Note: the PDK is modified. The flow below ran on ASAP7 with modified .lib files, in which the cells' delays, pin capacitances and power were randomly rescaled. The results are therefore not those of the original ASAP7. The other PDK files (.lef, .gds, wire RC) are unchanged.

File: config.mk
export PLATFORM = asap7
export DESIGN_NAME = muldiv_unit
export DESIGN_NICKNAME = d
export VERILOG_FILES = /design/src/rtl/muldiv_pkg.sv /design/src/rtl/muldiv_unit_div_iter.sv /design/src/rtl/muldiv_unit.sv
export SDC_FILE = /design/constraint.sdc
export NUM_CORES = 2
export LEC_CHECK = 0
export BC_NLDM_LIB_FILES = /design/modified/asap7sc7p5t_AO_RVT_FF_nldm_211120.lib /design/modified/asap7sc7p5t_INVBUF_RVT_FF_nldm_220122.lib /design/modified/asap7sc7p5t_OA_RVT_FF_nldm_211120.lib /design/modified/asap7sc7p5t_SIMPLE_RVT_FF_nldm_211120.lib /design/modified/asap7sc7p5t_SEQ_RVT_FF_nldm_220123.lib
export BUFFER_PORTS_ARGS = -buffer_cell BUFx4_ASAP7_75t_R
export CAP_MARGIN = 40
export CORE_MARGIN = 1.5
export CORE_UTILIZATION = 63
export CORNER = BC
export DETAILED_ROUTE_END_ITERATION = 8
export GPL_ROUTABILITY_DRIVEN = 0
export PLACE_DENSITY_LB_ADDON = 0.15
export RECOVER_POWER = 25
export SYNTH_ARGS = -nofsm -noshare
export SYNTH_HDL_FRONTEND = slang
export SYNTH_SLANG_ARGS = --single-unit
File: constraint.sdc
# times in ps, capacitances in fF
create_clock -name clk -period 2990 [get_ports clk]
set_clock_uncertainty 5 [all_clocks]
set_input_delay 149.5 -clock clk [delete_from_list [all_inputs] [get_ports clk]]
set_output_delay 149.5 -clock clk [all_outputs]
set_load 3 [all_outputs]
File: src/rtl/muldiv_pkg.sv
// muldiv_pkg: op encoding, FSM states and op-class helpers for the M-extension unit
package muldiv_pkg;

    typedef enum logic [2:0] {
        OP_MUL    = 3'b000,
        OP_MULH   = 3'b001,
        OP_MULHSU = 3'b010,
        OP_MULHU  = 3'b011,
        OP_DIV    = 3'b100,
        OP_DIVU   = 3'b101,
        OP_REM    = 3'b110,
        OP_REMU   = 3'b111
    } muldiv_op_t;

    typedef enum logic [2:0] {
        ST_IDLE,
        ST_MUL,
        ST_DIV,
        ST_FIX,
        ST_DONE
    } muldiv_state_t;

    function automatic logic is_div(input muldiv_op_t op);
        return op[2];
    endfunction

    function automatic logic is_signed_a(input muldiv_op_t op);
        return op inside {OP_MULH, OP_MULHSU, OP_DIV, OP_REM};
    endfunction

    function automatic logic is_signed_b(input muldiv_op_t op);
        return op inside {OP_MULH, OP_DIV, OP_REM};
    endfunction

endpackage

File: src/rtl/muldiv_unit_div_iter.sv
// div_iter: restoring shift-subtract divider on unsigned magnitudes, one quotient bit per iterate
module div_iter #(
    parameter int WIDTH = 32
) (
    input  logic             clk,
    input  logic             rst,
    input  logic             load,
    input  logic [WIDTH-1:0] dividend,
    input  logic [WIDTH-1:0] divisor,
    input  logic             iterate,
    output logic [WIDTH-1:0] quotient,
    output logic [WIDTH-1:0] remainder,
    output logic             count_done
);

    localparam int CW = $clog2(WIDTH);

    logic [WIDTH-1:0] quo_q, quo_d, rem_q, rem_d, dvs_q;
    logic [CW-1:0]    cnt_q;
    logic [WIDTH+1:0] diff_d;

    // Trial subtract of the divisor from the shifted partial remainder; restore on borrow.
    // The dividend is shifted out of the top of the quotient register as quotient bits enter below.
    always_comb begin
        diff_d = {1'b0, rem_q, quo_q[WIDTH-1]} - {2'b0, dvs_q};
        rem_d  = diff_d[WIDTH+1] ? {rem_q[WIDTH-2:0], quo_q[WIDTH-1]} : diff_d[WIDTH-1:0];
        quo_d  = {quo_q[WIDTH-2:0], ~diff_d[WIDTH+1]};
    end

    // Operand load and per-iteration register update
    always_ff @(posedge clk or posedge rst) begin
        if (rst) begin
            quo_q <= '0;
            rem_q <= '0;
            dvs_q <= '0;
            cnt_q <= '0;
        end else if (load) begin
            quo_q <= dividend;
            rem_q <= '0;
            dvs_q <= divisor;
            cnt_q <= '0;
        end else if (iterate) begin
            quo_q <= quo_d;
            rem_q <= rem_d;
            cnt_q <= cnt_q + CW'(1);
        end
    end

    assign quotient   = quo_q;
    assign remainder  = rem_q;
    // High while the final iteration is being performed this cycle
    assign count_done = cnt_q == CW'(WIDTH - 1);

endmodule

File: src/rtl/muldiv_unit.sv
// muldiv_unit: multi-cycle RV32M multiply/divide unit with flush abort
module muldiv_unit
    import muldiv_pkg::*;
#(
    parameter int WIDTH   = 32,
    parameter int MUL_LAT = 2
) (
    input  logic             clk,
    input  logic             rst,
    input  logic             start,
    input  logic [2:0]       op,
    input  logic [WIDTH-1:0] op_a,
    input  logic [WIDTH-1:0] op_b,
    input  logic             flush,
    output logic             busy,
    output logic             done,
    output logic [WIDTH-1:0] result
);

    localparam int W  = WIDTH;
    localparam int VD = (MUL_LAT > 1) ? MUL_LAT - 1 : 1;
    localparam logic [W-1:0] MIN_INT = {1'b1, {(W-1){1'b0}}};

    muldiv_state_t state_q, state_d;
    muldiv_op_t    op_in, op_q;

    logic                  accept, sa, sb, special, div_load;
    logic                  neg_quo_q, neg_rem_q;
    logic [W-1:0]          mag_a, mag_b, special_val, div_val, result_q;
    logic [W-1:0]          quotient, remainder;
    logic                  count_done;
    logic signed [2*W-1:0] ext_a, ext_b, product;
    logic [2*W-1:0]        pipe_q [MUL_LAT];
    logic [VD-1:0]         vld_q;

    assign op_in   = muldiv_op_t'(op);
    assign accept  = start && !flush && state_q == ST_IDLE;
    assign sa      = is_signed_a(op_in) && op_a[W-1];
    assign sb      = is_signed_b(op_in) && op_b[W-1];
    assign ext_a   = {{W{sa}}, op_a};
    assign ext_b   = {{W{sb}}, op_b};
    assign product = ext_a * ext_b;
    assign mag_a   = sa ? -op_a : op_a;
    assign mag_b   = sb ? -op_b : op_b;
    // Divide-by-zero and signed MIN_INT/-1 complete without iterating
    assign special     = op_b == '0 || (is_signed_a(op_in) && op_a == MIN_INT && op_b == '1);
    assign special_val = op_b == '0 ? (op_in[1] ? op_a : '1) : (op_in[1] ? '0 : MIN_INT);
    assign div_load    = accept && is_div(op_in) && !special;
    assign div_val     = op_q[1] ? (neg_rem_q ? -remainder : remainder)
                                 : (neg_quo_q ? -quotient : quotient);

    div_iter #(.WIDTH(W)) u_div (
        .clk        (clk),
        .rst        (rst),
        .load       (div_load),
        .dividend   (mag_a),
        .divisor    (mag_b),
        .iterate    (state_q == ST_DIV),
        .quotient   (quotient),
        .remainder  (remainder),
        .count_done (count_done)
    );

    // State register
    always_ff @(posedge clk or posedge rst) begin
        if (rst) state_q <= ST_IDLE;
        else     state_q <= state_d;
    end

    // Next-state logic; flush overrides everything and returns to IDLE
    always_comb begin
        state_d = state_q;
        case (state_q)
            ST_IDLE: if (accept) state_d = !is_div(op_in) ? (MUL_LAT == 1 ? ST_DONE : ST_MUL)
                                                          : (special ? ST_DONE : ST_DIV);
            ST_MUL:  if (vld_q[VD-1]) state_d = ST_DONE;
            ST_DIV:  if (count_done) state_d = ST_FIX;
            ST_FIX:  state_d = ST_DONE;
            default: state_d = ST_IDLE;
        endcase
        if (flush) state_d = ST_IDLE;
    end

    // Outputs; multiply results come straight from the pipeline tail in the done cycle
    always_comb begin
        busy   = state_q inside {ST_MUL, ST_DIV, ST_FIX};
        done   = state_q == ST_DONE;
        result = (done && !op_q[2]) ? (op_q == OP_MUL ? pipe_q[MUL_LAT-1][W-1:0]
                                                      : pipe_q[MUL_LAT-1][2*W-1:W])
                                    : result_q;
    end

    // Operand/sign capture, multiplier valid/result pipeline and result holding register
    always_ff @(posedge clk or posedge rst) begin
        if (rst) begin
            op_q      <= OP_MUL;
            neg_quo_q <= 1'b0;
            neg_rem_q <= 1'b0;
            result_q  <= '0;
            vld_q     <= '0;
            for (int i = 0; i < MUL_LAT; i++) pipe_q[i] <= '0;
        end else begin
            vld_q <= flush ? '0 : VD'({vld_q, accept && !is_div(op_in)});
            for (int i = MUL_LAT - 1; i > 0; i--) pipe_q[i] <= pipe_q[i-1];
            if (accept) begin
                op_q      <= op_in;
                neg_quo_q <= sa ^ sb;
                neg_rem_q <= sa;
                pipe_q[0] <= product;
            end
            if (accept && is_div(op_in) && special) result_q <= special_val;
            else if (state_q == ST_FIX && !flush)   result_q <= div_val;
            else if (state_q == ST_DONE)            result_q <= result;
        end
    end

endmodule

File: asap7_excerpts/config.mk
# Some lines of asap7/config.mk
# A value set with ?= is a default, which the design's own settings replace.
export DONT_USE_CELLS          = *x1p*_ASAP7* *xp*_ASAP7*
export DONT_USE_CELLS          += SDF* ICG*
export IO_PLACER_H             ?= M4
export IO_PLACER_V             ?= M5
export MIN_ROUTING_LAYER       ?= M2
export MIN_CLK_ROUTING_LAYER   ?= M4
export MAX_ROUTING_LAYER       ?= M7
File: asap7_excerpts/tech.lef
# Some lines of asap7/lef/asap7_tech_1x_201209.lef
LAYER M1
  TYPE ROUTING ;
  DIRECTION VERTICAL ;
  PITCH 0.036 ;
  WIDTH 0.018 ;
END M1
LAYER M2
  TYPE ROUTING ;
  DIRECTION HORIZONTAL ;
  WIDTH 0.018 ;
  PITCH 0.045 0.036 ;
END M2
LAYER M3
  TYPE ROUTING ;
  DIRECTION VERTICAL ;
  PITCH 0.036 ;
  WIDTH 0.018 ;
END M3
LAYER M4
  TYPE ROUTING ;
  DIRECTION HORIZONTAL ;
  PITCH 0.048 ;
  WIDTH 0.024 ;
END M4
LAYER M5
  TYPE ROUTING ;
  DIRECTION VERTICAL ;
  PITCH 0.048 ;
  WIDTH 0.024 ;
END M5
LAYER M6
  TYPE ROUTING ;
  DIRECTION HORIZONTAL ;
  PITCH 0.064 ;
  WIDTH 0.032 ;
END M6
LAYER M7
  TYPE ROUTING ;
  DIRECTION VERTICAL ;
  PITCH 0.064 ;
  WIDTH 0.032 ;
  TYPE ROUTING ;
  DIRECTION VERTICAL ;
END M7
# Some lines of asap7/lef/asap7sc7p5t_28_R_1x_220121a.lef
SITE asap7sc7p5t
  CLASS CORE ;
  SIZE 0.054 BY 0.270 ;
END asap7sc7p5t
File: asap7_excerpts/setRC.tcl
# Some lines of asap7/setRC.tcl
# kohm/um and fF/um, for estimates until the routed wires are extracted.
set_layer_rc -layer M2 -resistance 4.62311E-02 -capacitance 1.84542E-01
set_layer_rc -layer M3 -resistance 3.63251E-02 -capacitance 1.53955E-01
set_layer_rc -layer M4 -resistance 2.03083E-02 -capacitance 1.89434E-01
set_layer_rc -layer M5 -resistance 1.93005E-02 -capacitance 1.71593E-01
set_layer_rc -layer M6 -resistance 1.18619E-02 -capacitance 1.76146E-01
set_layer_rc -layer M7 -resistance 1.25311E-02 -capacitance 1.47030E-01
set_wire_rc -signal -resistance 3.23151E-02 -capacitance 1.73323E-01
set_wire_rc -clock -resistance 5.13971E-02 -capacitance 1.44549E-01
File: asap7_excerpts/modified/cells.lib
/* Modified .lib (not the original ASAP7 values) */
/* Excerpt of the modified library that the flow read. Cells: for some kinds of gate, the type with
   the most instances after synthesis. Some cells of the worst setup path after synthesis are
   included. Some of that path's arcs have their delay table, with only the index points near the
   path's slews and loads. Of an arc's conditions, only those that set its delay on the path are
   kept. Further tables are examples, with their first few index points only. All files have the
   units and conditions of the first. Everything else is left out. */
/* /design/modified/asap7sc7p5t_AO_RVT_FF_nldm_211120.lib (modified) */
library (asap7sc7p5t_AO_RVT_FF_nldm_211120) {
  delay_model : table_lookup;
  capacitive_load_unit (1,ff);
  leakage_power_unit : "1pW";
  time_unit : "1ps";
  voltage_unit : "1V";
  nom_voltage : 0.77;
  lu_table_template (delay_template_7x7_x1) {
    variable_1 : input_net_transition;
    variable_2 : total_output_net_capacitance;
  }
  cell (AO21x1_ASAP7_75t_R) {
    area : 0.08748;
    leakage_power () {
      value : 74.6337;
    }
    pin (Y) {
      direction : output;
      function : "(A1 * A2) + (B)";
      timing () {
        related_pin : "B";
        timing_sense : positive_unate;
        timing_type : combinational;
        when : "(!A1 * A2)";
        cell_fall (delay_template_7x7_x1) {
          index_1 ("5, 10, 20");
          index_2 ("0.72, 1.44, 2.88");
          values ( \
            "16.4845, 18.8858, 23.0574", \
            "17.7108, 20.1139, 24.2733", \
            "20.0082, 22.4353, 26.6197" \
          );
        }
      }
    }
    pin (A1) {
      direction : input;
      capacitance : 0.564207;
    }
    pin (A2) {
      direction : input;
      capacitance : 0.577097;
    }
    pin (B) {
      direction : input;
      capacitance : 0.577361;
    }
  }
}
/* /design/modified/asap7sc7p5t_INVBUF_RVT_FF_nldm_220122.lib (modified) */
library (asap7sc7p5t_INVBUF_RVT_FF_nldm_211120) {
  lu_table_template (delay_template_7x7_x1) {
    variable_1 : input_net_transition;
    variable_2 : total_output_net_capacitance;
  }
  cell (BUFx2_ASAP7_75t_R) {
    area : 0.0729;
    leakage_power () {
      value : 102.635;
    }
    pin (Y) {
      direction : output;
      function : "A";
      timing () {
        related_pin : "A";
        timing_sense : positive_unate;
        timing_type : combinational;
        cell_rise (delay_template_7x7_x1) {
          index_1 ("5, 10, 20, 40");
          index_2 ("2.88, 5.76, 11.52, 23.04");
          values ( \
            "25.5964, 32.5273, 45.6417, 71.4224", \
            "28.1924, 35.1275, 48.2395, 74.0132", \
            "32.7863, 39.7038, 52.814, 78.606", \
            "39.181, 46.1213, 59.3565, 85.1598" \
          );
        }
      }
    }
    pin (A) {
      direction : input;
      capacitance : 0.519338;
    }
  }
  cell (INVx1_ASAP7_75t_R) {
    area : 0.04374;
    leakage_power () {
      value : 26.093;
    }
    pin (Y) {
      direction : output;
      function : "!A";
      timing () {
        related_pin : "A";
        timing_sense : negative_unate;
        timing_type : combinational;
        cell_fall (delay_template_7x7_x1) {
          index_1 ("20, 40, 80");
          index_2 ("0.72, 1.44");
          values ( \
            "8.11113, 11.0746", \
            "10.1926, 14.1882", \
            "12.6506, 18.0122" \
          );
        }
      }
    }
    pin (A) {
      direction : input;
      capacitance : 0.724739;
    }
  }
}
/* /design/modified/asap7sc7p5t_OA_RVT_FF_nldm_211120.lib (modified) */
library (asap7sc7p5t_OA_RVT_FF_nldm_211120) {
  lu_table_template (delay_template_7x7_x1) {
    variable_1 : input_net_transition;
    variable_2 : total_output_net_capacitance;
  }
  cell (OA21x2_ASAP7_75t_R) {
    area : 0.10206;
    leakage_power () {
      value : 75.7715;
    }
    pin (Y) {
      direction : output;
      function : "(A1 * B) + (A2 * B)";
    }
    pin (A1) {
      direction : input;
      capacitance : 0.562705;
    }
    pin (A2) {
      direction : input;
      capacitance : 0.590126;
    }
    pin (B) {
      direction : input;
      capacitance : 0.579052;
    }
  }
  cell (OA221x2_ASAP7_75t_R) {
    area : 0.23328;
    pin (Y) {
      direction : output;
      function : "(A1 * B1 * C) + (A1 * B2 * C) + (A2 * B1 * C) + (A2 * B2 * C)";
      timing () {
        related_pin : "B2";
        timing_sense : positive_unate;
        timing_type : combinational;
        when : "(A1 * !A2 * !B1 * C)";
        cell_fall (delay_template_7x7_x1) {
          index_1 ("5, 10, 20");
          index_2 ("1.44, 2.88");
          values ( \
            "32.0489, 35.982", \
            "33.791, 37.7189", \
            "37.9467, 41.861" \
          );
        }
      }
    }
    pin (A1) {
      direction : input;
      capacitance : 0.875233;
    }
    pin (A2) {
      direction : input;
      capacitance : 0.932759;
    }
    pin (B1) {
      direction : input;
      capacitance : 0.85788;
    }
    pin (B2) {
      direction : input;
      capacitance : 0.918172;
    }
    pin (C) {
      direction : input;
      capacitance : 0.896895;
    }
  }
}
/* /design/modified/asap7sc7p5t_SIMPLE_RVT_FF_nldm_211120.lib (modified) */
library (asap7sc7p5t_SIMPLE_RVT_FF_nldm_250407) {
  lu_table_template (delay_template_7x7) {
    variable_1 : input_net_transition;
    variable_2 : total_output_net_capacitance;
  }
  power_lut_template (power_template_7x7) {
    variable_1 : input_transition_time;
    variable_2 : total_output_net_capacitance;
  }
  cell (AND2x2_ASAP7_75t_R) {
    area : 0.08748;
    cell_leakage_power : 124.29;
    leakage_power () {
      value : 124.29;
    }
    pin (Y) {
      direction : output;
      function : "(A * B)";
      internal_power () {
        related_pin : "B";
        rise_power (power_template_7x7) {
          index_1 ("5, 10");
          index_2 ("1.44, 2.88");
          values ( \
            "0.525501, 0.54305", \
            "0.517555, 0.532894" \
          );
        }
      }
    }
    pin (A) {
      direction : input;
      capacitance : 0.412835;
    }
    pin (B) {
      direction : input;
      capacitance : 0.421218;
    }
  }
  cell (AND3x1_ASAP7_75t_R) {
    area : 0.08748;
    pin (Y) {
      direction : output;
      function : "(A * B * C)";
      timing () {
        related_pin : "C";
        timing_sense : positive_unate;
        timing_type : combinational;
        cell_rise (delay_template_7x7) {
          index_1 ("10, 20, 40, 80");
          index_2 ("1.44, 2.88");
          values ( \
            "23.0569, 28.0906", \
            "24.4211, 29.4684", \
            "26.4551, 31.5881", \
            "29.5567, 34.7309" \
          );
        }
      }
    }
    pin (A) {
      direction : input;
      capacitance : 0.476925;
    }
    pin (B) {
      direction : input;
      capacitance : 0.447086;
    }
    pin (C) {
      direction : input;
      capacitance : 0.471154;
    }
  }
  cell (FAx1_ASAP7_75t_R) {
    area : 0.20412;
    cell_leakage_power : 114.89;
    leakage_power () {
      value : 114.89;
    }
    pin (CON) {
      direction : output;
      function : "(!A * !B) + (!A * !CI) + (!B * !CI)";
      timing () {
        related_pin : "A";
        timing_sense : negative_unate;
        timing_type : combinational;
        when : "(B * !CI)";
        cell_rise (delay_template_7x7) {
          index_1 ("10, 20, 40, 80");
          index_2 ("0.72, 1.44, 2.88, 5.76, 11.52, 23.04");
          values ( \
            "18.6345, 23.2235, 32.2972, 50.3117, 86.246, 157.996", \
            "21.6321, 26.2209, 35.3175, 53.3758, 89.3181, 161.138", \
            "26.1829, 31.4519, 41.1055, 59.2253, 95.2409, 167.068", \
            "32.7548, 39.0575, 50.4005, 70.4145, 106.849, 178.769" \
          );
        }
      }
      internal_power () {
        related_pin : "CI";
        rise_power (power_template_7x7) {
          index_1 ("5, 10");
          index_2 ("0.72, 1.44");
          values ( \
            "0.529968, 0.533618", \
            "0.522169, 0.527893" \
          );
        }
      }
    }
    pin (SN) {
      direction : output;
      function : "(A * B * !CI) + (A * !B * CI) + (!A * B * CI) + (!A * !B * !CI)";
    }
    pin (A) {
      direction : input;
      capacitance : 1.4303;
    }
    pin (B) {
      direction : input;
      capacitance : 1.56939;
    }
    pin (CI) {
      direction : input;
      capacitance : 1.1559;
    }
  }
  cell (NAND2x1_ASAP7_75t_R) {
    area : 0.08748;
    cell_leakage_power : 68.6414;
    leakage_power () {
      value : 68.6414;
    }
    pin (Y) {
      direction : output;
      function : "(!A) + (!B)";
      timing () {
        related_pin : "A";
        timing_sense : negative_unate;
        timing_type : combinational;
        cell_rise (delay_template_7x7) {
          index_1 ("5, 10");
          index_2 ("0.72, 1.44");
          values ( \
            "11.9426, 15.0261", \
            "14.4667, 17.5686" \
          );
        }
      }
    }
    pin (A) {
      direction : input;
      capacitance : 0.830815;
    }
    pin (B) {
      direction : input;
      capacitance : 0.832023;
    }
  }
  cell (NOR2x1_ASAP7_75t_R) {
    area : 0.08748;
    cell_leakage_power : 46.3316;
    leakage_power () {
      value : 46.3316;
    }
    pin (Y) {
      direction : output;
      function : "(!A * !B)";
      timing () {
        related_pin : "A";
        timing_sense : negative_unate;
        timing_type : combinational;
        cell_fall (delay_template_7x7) {
          index_1 ("40, 80, 160");
          index_2 ("0.72, 1.44");
          values ( \
            "13.0299, 15.8556", \
            "16.9782, 20.6084", \
            "22.4073, 27.0979" \
          );
        }
      }
    }
    pin (A) {
      direction : input;
      capacitance : 1.12212;
    }
    pin (B) {
      direction : input;
      capacitance : 1.13732;
    }
  }
  cell (OR2x2_ASAP7_75t_R) {
    area : 0.08748;
    cell_leakage_power : 83.3032;
    leakage_power () {
      value : 83.3032;
    }
    pin (Y) {
      direction : output;
      function : "(A) + (B)";
      timing () {
        related_pin : "B";
        timing_sense : positive_unate;
        timing_type : combinational;
        cell_fall (delay_template_7x7) {
          index_1 ("40, 80, 160");
          index_2 ("1.44, 2.88");
          values ( \
            "28.9056, 31.7862", \
            "36.1621, 39.1874", \
            "46.2261, 49.5544" \
          );
        }
      }
    }
    pin (A) {
      direction : input;
      capacitance : 0.447813;
    }
    pin (B) {
      direction : input;
      capacitance : 0.446193;
    }
  }
  cell (TIEHIx1_ASAP7_75t_R) {
    area : 0.04374;
    cell_leakage_power : 0.821604;
    leakage_power () {
      value : 0.821604;
    }
    pin (H) {
      direction : output;
      function : "1";
    }
  }
  cell (XNOR2x2_ASAP7_75t_R) {
    area : 0.16038;
    cell_leakage_power : 189.869;
    leakage_power () {
      value : 189.869;
    }
    pin (Y) {
      direction : output;
      function : "(A * B) + (!A * !B)";
      timing () {
        related_pin : "B";
        timing_sense : non_unate;
        timing_type : combinational;
        cell_rise (delay_template_7x7) {
          index_1 ("5, 10, 20");
          index_2 ("1.44, 2.88");
          values ( \
            "22.1056, 24.5833", \
            "23.7053, 26.1754", \
            "26.5767, 29.0452" \
          );
        }
      }
    }
    pin (A) {
      direction : input;
      capacitance : 0.822502;
    }
    pin (B) {
      direction : input;
      capacitance : 0.770898;
    }
  }
}
/* /design/modified/asap7sc7p5t_SEQ_RVT_FF_nldm_220123.lib (modified) */
library (asap7sc7p5t_SEQ_RVT_FF_nldm_220123) {
  lu_table_template (delay_template_7x7) {
    variable_1 : input_net_transition;
    variable_2 : total_output_net_capacitance;
  }
  power_lut_template (passive_power_template_7x1) {
    variable_1 : input_transition_time;
  }
  cell (DFFASRHQNx1_ASAP7_75t_R) {
    area : 0.37908;
    leakage_power () {
      value : 169.697;
    }
    pin (QN) {
      direction : output;
      function : "IQN";
      timing () {
        related_pin : "CLK";
        timing_sense : non_unate;
        timing_type : rising_edge;
        cell_rise (delay_template_7x7) {
          index_1 ("5, 10, 20");
          index_2 ("0.72, 1.44, 2.88");
          values ( \
            "49.5048, 54.2376, 62.0492", \
            "51.5351, 56.2813, 64.0968", \
            "55.1635, 59.9103, 67.7251" \
          );
        }
      }
    }
    pin (CLK) {
      direction : input;
      capacitance : 0.518247;
      internal_power () {
        when : "(!D * !RESETN * !SETN * !QN)";
        rise_power (passive_power_template_7x1) {
          index_1 ("5, 10");
          values ( \
            "0.26091, 0.257135" \
          );
        }
      }
    }
    pin (D) {
      direction : input;
      capacitance : 0.642132;
    }
    pin (RESETN) {
      direction : input;
      capacitance : 0.826996;
    }
    pin (SETN) {
      direction : input;
      capacitance : 1.19939;
    }
    ff (IQN,IQNN) {
      clear : "!SETN";
      clocked_on : "CLK";
      next_state : "!D";
      preset : "!RESETN";
    }
  }
}
(results with the modified .lib)
The excerpt's cells in the synthesized netlist
{"lib_cell": "INVx1", "n": 2052, "total_area_um2": 89.754}
{"lib_cell": "AND2x2", "n": 1177, "total_area_um2": 102.964}
{"lib_cell": "FAx1", "n": 1022, "total_area_um2": 208.611}
{"lib_cell": "XNOR2x2", "n": 396, "total_area_um2": 63.510}
{"lib_cell": "BUFx2", "n": 389, "total_area_um2": 28.358}
{"lib_cell": "NAND2x1", "n": 274, "total_area_um2": 23.970}
{"lib_cell": "DFFASRHQNx1", "n": 270, "total_area_um2": 102.352}
{"lib_cell": "AO21x1", "n": 249, "total_area_um2": 21.783}
{"lib_cell": "OA21x2", "n": 223, "total_area_um2": 22.759}
{"lib_cell": "NOR2x1", "n": 163, "total_area_um2": 14.259}
{"lib_cell": "AND3x1", "n": 104, "total_area_um2": 9.098}
{"lib_cell": "OR2x2", "n": 97, "total_area_um2": 8.486}
{"lib_cell": "OA221x2", "n": 2, "total_area_um2": 0.467}
{"lib_cell": "TIEHIx1", "n": 1, "total_area_um2": 0.044}
{"lib_cell": "other types (30)", "n": 818, "total_area_um2": 106.930}
{"lib_cell": "all cells", "n": 7237, "total_area_um2": 803.343}

Cell delays on the worst setup path before layout
OpenSTA, ideal clock, no wires.
{"block": "synth_launch", "path_type": "input port to flip-flop", "port_arrival_ps": 149.5}
{"lib_cell": "BUFx2", "pins": "A to Y", "edge_in_out": "rise to rise", "input_slew_ps": 0.0, "fanout": 10, "load_fF": 7.79, "arc_delay_ps": 34.5}
{"lib_cell": "NOR2x1", "pins": "A to Y", "edge_in_out": "rise to fall", "input_slew_ps": 43.8, "fanout": 1, "load_fF": 0.70, "arc_delay_ps": 13.3}
{"lib_cell": "XNOR2x2", "pins": "B to Y", "edge_in_out": "fall to rise", "input_slew_ps": 14.4, "fanout": 4, "load_fF": 1.81, "arc_delay_ps": 25.6}
{"lib_cell": "BUFx2", "pins": "A to Y", "edge_in_out": "rise to rise", "input_slew_ps": 10.9, "fanout": 10, "load_fF": 4.94, "arc_delay_ps": 33.6}
{"lib_cell": "BUFx2", "pins": "A to Y", "edge_in_out": "rise to rise", "input_slew_ps": 29.8, "fanout": 10, "load_fF": 6.41, "arc_delay_ps": 44.3}
{"lib_cell": "AND3x1", "pins": "C to Y", "edge_in_out": "rise to rise", "input_slew_ps": 37.7, "fanout": 3, "load_fF": 2.41, "arc_delay_ps": 29.7}
{"lib_cell": "INVx1", "pins": "A to Y", "edge_in_out": "rise to fall", "input_slew_ps": 21.9, "fanout": 1, "load_fF": 1.43, "arc_delay_ps": 11.3}
{"lib_cell": "FAx1", "pins": "A to CON", "edge_in_out": "fall to rise", "input_slew_ps": 13.6, "fanout": 8, "load_fF": 7.21, "arc_delay_ps": 60.5}
{"lib_cell": "FAx1", "pins": "CON to SN", "edge_in_out": "rise to fall", "input_slew_ps": 117.4, "fanout": 1, "load_fF": 1.43, "arc_delay_ps": 30.3}
{"lib_cell": "FAx1", "pins": "A to CON", "edge_in_out": "fall to rise", "input_slew_ps": 44.3, "fanout": 1, "load_fF": 0.72, "arc_delay_ps": 26.9}
{"lib_cell": "FAx1", "pins": "CON to SN", "edge_in_out": "rise to fall", "input_slew_ps": 36.6, "fanout": 1, "load_fF": 0.72, "arc_delay_ps": 16.2}
{"lib_cell": "INVx1", "pins": "A to Y", "edge_in_out": "fall to rise", "input_slew_ps": 31.6, "fanout": 1, "load_fF": 1.43, "arc_delay_ps": 15.0}
{"lib_cell": "[12 not listed]"}
{"lib_cell": "FAx1", "pins": "B to SN", "edge_in_out": "rise to fall", "input_slew_ps": 16.9, "fanout": 3, "load_fF": 2.14, "arc_delay_ps": 57.3}
{"lib_cell": "OR2x2", "pins": "B to Y", "edge_in_out": "fall to fall", "input_slew_ps": 46.0, "fanout": 1, "load_fF": 0.75, "arc_delay_ps": 28.6}
{"lib_cell": "MAJx2", "pins": "C to Y", "edge_in_out": "fall to fall", "input_slew_ps": 8.7, "fanout": 2, "load_fF": 1.33, "arc_delay_ps": 24.5}
{"lib_cell": "MAJx2", "pins": "C to Y", "edge_in_out": "fall to fall", "input_slew_ps": 11.1, "fanout": 1, "load_fF": 0.58, "arc_delay_ps": 23.7}
{"lib_cell": "AO21x1", "pins": "B to Y", "edge_in_out": "fall to fall", "input_slew_ps": 9.8, "fanout": 1, "load_fF": 0.39, "arc_delay_ps": 16.6}
{"lib_cell": "OA211x2", "pins": "B to Y", "edge_in_out": "fall to fall", "input_slew_ps": 7.9, "fanout": 2, "load_fF": 1.07, "arc_delay_ps": 36.0}
{"lib_cell": "OA211x2", "pins": "A1 to Y", "edge_in_out": "fall to fall", "input_slew_ps": 14.4, "fanout": 1, "load_fF": 0.57, "arc_delay_ps": 31.7}
{"lib_cell": "OA21x2", "pins": "B to Y", "edge_in_out": "fall to fall", "input_slew_ps": 12.7, "fanout": 3, "load_fF": 1.82, "arc_delay_ps": 21.7}
{"lib_cell": "OA21x2", "pins": "A1 to Y", "edge_in_out": "fall to fall", "input_slew_ps": 12.7, "fanout": 3, "load_fF": 2.17, "arc_delay_ps": 27.9}
{"lib_cell": "OA221x2", "pins": "B2 to Y", "edge_in_out": "fall to fall", "input_slew_ps": 13.9, "fanout": 1, "load_fF": 0.70, "arc_delay_ps": 33.4}
{"lib_cell": "XNOR2x2", "pins": "B to Y", "edge_in_out": "fall to rise", "input_slew_ps": 11.5, "fanout": 1, "load_fF": 0.59, "arc_delay_ps": 22.7}
{"lib_cell": "OA21x2", "pins": "A2 to Y", "edge_in_out": "rise to rise", "input_slew_ps": 7.1, "fanout": 1, "load_fF": 0.64, "arc_delay_ps": 20.1}
{"block": "synth_path_end", "t_arrival_ps": 1094.8, "required_ps": 2965.0, "slack_ps": 1870.2}

(results with the modified .lib)
==> metrics.cfg <==
[status]
status=finished with violations
violations=capacitance limit, slew limit

[clock_network]
post-cts-setup-buffers=0
cts-buffers-inserted=17
clk_latency_ps=120
cts-root-buf=BUFx8
cts_hold_buf=0
clkTransAtPathRegs_ps=25
htreeDepth=1
ctsResizeCount=0
cts_tree=done
cts_sinks=270
clockBufferDepth=3

[global_routing]
globalRouteTotalUtil_pct=15.9
overflow=0
grt_max_degree=106
grt_pass1_vias=53085
grt_pass1_wl_mm=29.9

[critical_path]
cp-endpoint=pipe_q[127]
reg2reg_to=u_div.remainder[12]
cpMaxStageDelayCell=FAx1
end_kind=flop
required_ps=3080
critPathLaunchType=input port
path_buf_inv=6
reg2reg_depth=18
r2r_start=u_div.quotient[31]
critPathTopFamily=simple AND/OR/NAND/NOR gates
worstSetupPathType=input port to flop
cpPeakStageDelay_ps=88
crit_start=op[1]
regToRegSetupSlack_ps=2202
critPathArrivalTime_ps=1249
worstPathMaxFanout=49
cp.depth=30

[sta]
drv_slew=108
rsz0062_at_grt=false
finalHoldViolCount=0
finalSetupViolCount=0
setup-tns-final_ps=0
min_period_over_period_pct=38.8
max_freq_ghz=0.863
maxSlewHeadroom_pct=-18.5
finalCriticalPeriod_ps=1159
tightest_slew_ps=379

[yosys]
synth.distinct_cells=44
synth_top_area_cell=FAx1
synthCells=7237
syn_area_per_cell_sq_um=0.111
synth_flop_cell=DFFASRHQNx1
async_reset_ff_share_pct=100
yosys_register_bits=270
synth_top_area_share_pct=26.0
netlist_area_sq_um=803
yosysSeqAreaShare_pct=12.7
yosysWarnings=1
synth_area_leaders=FAx1 26%, AND2x2 13%, DFFASRHQNx1 13%

[route]
drc=0
route.vias.total=56011
post_drt_via_cell_ratio=7.37
dr.pass1.iters=5
wl_per_cell_um=2.57
drtAntennaViolNets=0
drt-total-wl_mm=19.5
dr.first_iter.drc_count=1762

[floorplan]
row_count=131
initial_core_util_pct=63.6
ioPinCount=105
die_y_um=38.7
fp.dieArea_sq_um=1500
placeableCoreArea_sq_um=1260
chipWidth_um=38.7

[layout]
nNetsFinal=8354
area_growth_pct=1.59
antennaDiodeCount=0
final_common_cell=INVx1
drive_gt1_share_pct=34.6
mostFrequentLayoutCells=2052 x INVx1, 1177 x AND2x2, 1022 x FAx1

[run]
maxCapViolations=1

[placed_design]
dp_hpwl_mm=14.7
place.port_buffers=104

[worst_hold_path]
hp-class=flop to flop

worst min-delay path by stage:
stage,start,end,cells after the start
2_1_floorplan,pipe_q[75],pipe_q[11],1
3_3_place_gp,pipe_q[67],pipe_q[3],1
3_5_place_dp,pipe_q[71],pipe_q[7],1
4_1_cts,pipe_q[71],pipe_q[7],1
5_1_grt,pipe_q[71],pipe_q[7],1
6_report,pipe_q[71],pipe_q[7],1
kinds of logic (layout without fill, tap and decap cells):
family / after synthesis / count (layout) / synth area share [%]
flip-flops: 270 / 270 / 12.7
other: 1 / 270 / 0.00544
AND/OR/NAND/NOR: 1981 / 1981 / 21.8
adder cells (fa/ha/maj): 1175 / 1175 / 28.5
XOR/XNOR: 591 / 591 / 11.8
buffers and inverters: 2445 / 2211 / 14.8
AO/OA/AOI/OAI: 774 / 774 / 10.4
final cells by class:
type	count	area (sq um)
clock inverter	11	1.25
tie	270	11.8
clock buffer	19	5.25
inverter	2052	89.8
tap	328	9.56
timing repair buffer	129	13.6
multi-input combinational	4521	583
fill	7288	446
sequential	270	102
flip-flops by register name (all words and copies together) (netlist names):
signal / flops
pipe_q: 128
op_q: 3
neg_rem_q: 1
u_div.remainder: 32
u_div.quotient: 32
vld_q: 1
state_q: 3
neg_quo_q: 1
result_q: 32
u_div.cnt_q: 5
u_div.dvs_q: 32
synthesized netlist by cell type, types with 5 or more instances:
master,count
MAJx2,153
AOI22x1,5
OA211x2,68
BUFx2,389
NAND3x1,5
DFFASRHQNx1,270
NAND2x1,274
OA21x2,223
AO21x1,249
AO32x1,16
OR4x1,14
OAI21x1,89
XOR2x2,195
OR2x2,97
OAI22x1,21
AOI21x1,29
OA31x2,6
OA22x2,25
AND5x1,15
AND4x1,30
OR3x1,92
INVx1,2052
FAx1,1022
AND3x1,104
AND2x2,1177
XNOR2x2,396
OR5x1,6
AO22x1,15
NOR2x1,163
AO221x1,14
worst register-to-register path, stage by stage, from the launching register on:
cell,delay [ps]
DFFASRHQNx1,91
NAND2x1,40
FAx1,28
FAx1,36
MAJx2,31
OA211x2,31
OA222x2,39
OA22x2,31
AO221x1,31
AOI21x1,19
OAI21x1,27
AO21x1,25
AND4x1,35
AO21x1,22
AOI211x1,81
BUFx3,110
NAND2x1,43
OA21x2,27
AO22x1,18
stage by stage:
step                hold WS [ps]  util, %  std cells  worst slack (ps)  instance area (sq um)
floorplan                   37.5        -       7506              1870                    815
global placement            38.7     64.0       7564              1744                    808
detailed placement          38.1     64.1       7567              1729                    809
CTS                         33.6     64.6       7597              1846                    816
global route                35.5     64.6       7600              1790                    816
finish                      32.0     64.6       7600              1831                    816
per-layer routing:
| layer | wire length [um] | GRT usage (%) | up-vias |
|---|---|---|---|
| M1 | - | - | 18536 |
| M2 | 5940 | 37.5 | 32573 |
| M3 | 9790 | 33.4 | 4586 |
| M4 | 3430 | 4.95 | 306 |
| M5 | 348 | 1.68 | 10 |
| M6 | 5 | 0 | 0 |
| M7 | 0 | 0 | - |
Power is not shown: default switching activity piles up to over one toggle a cycle in this logic, so the estimate is an artifact.
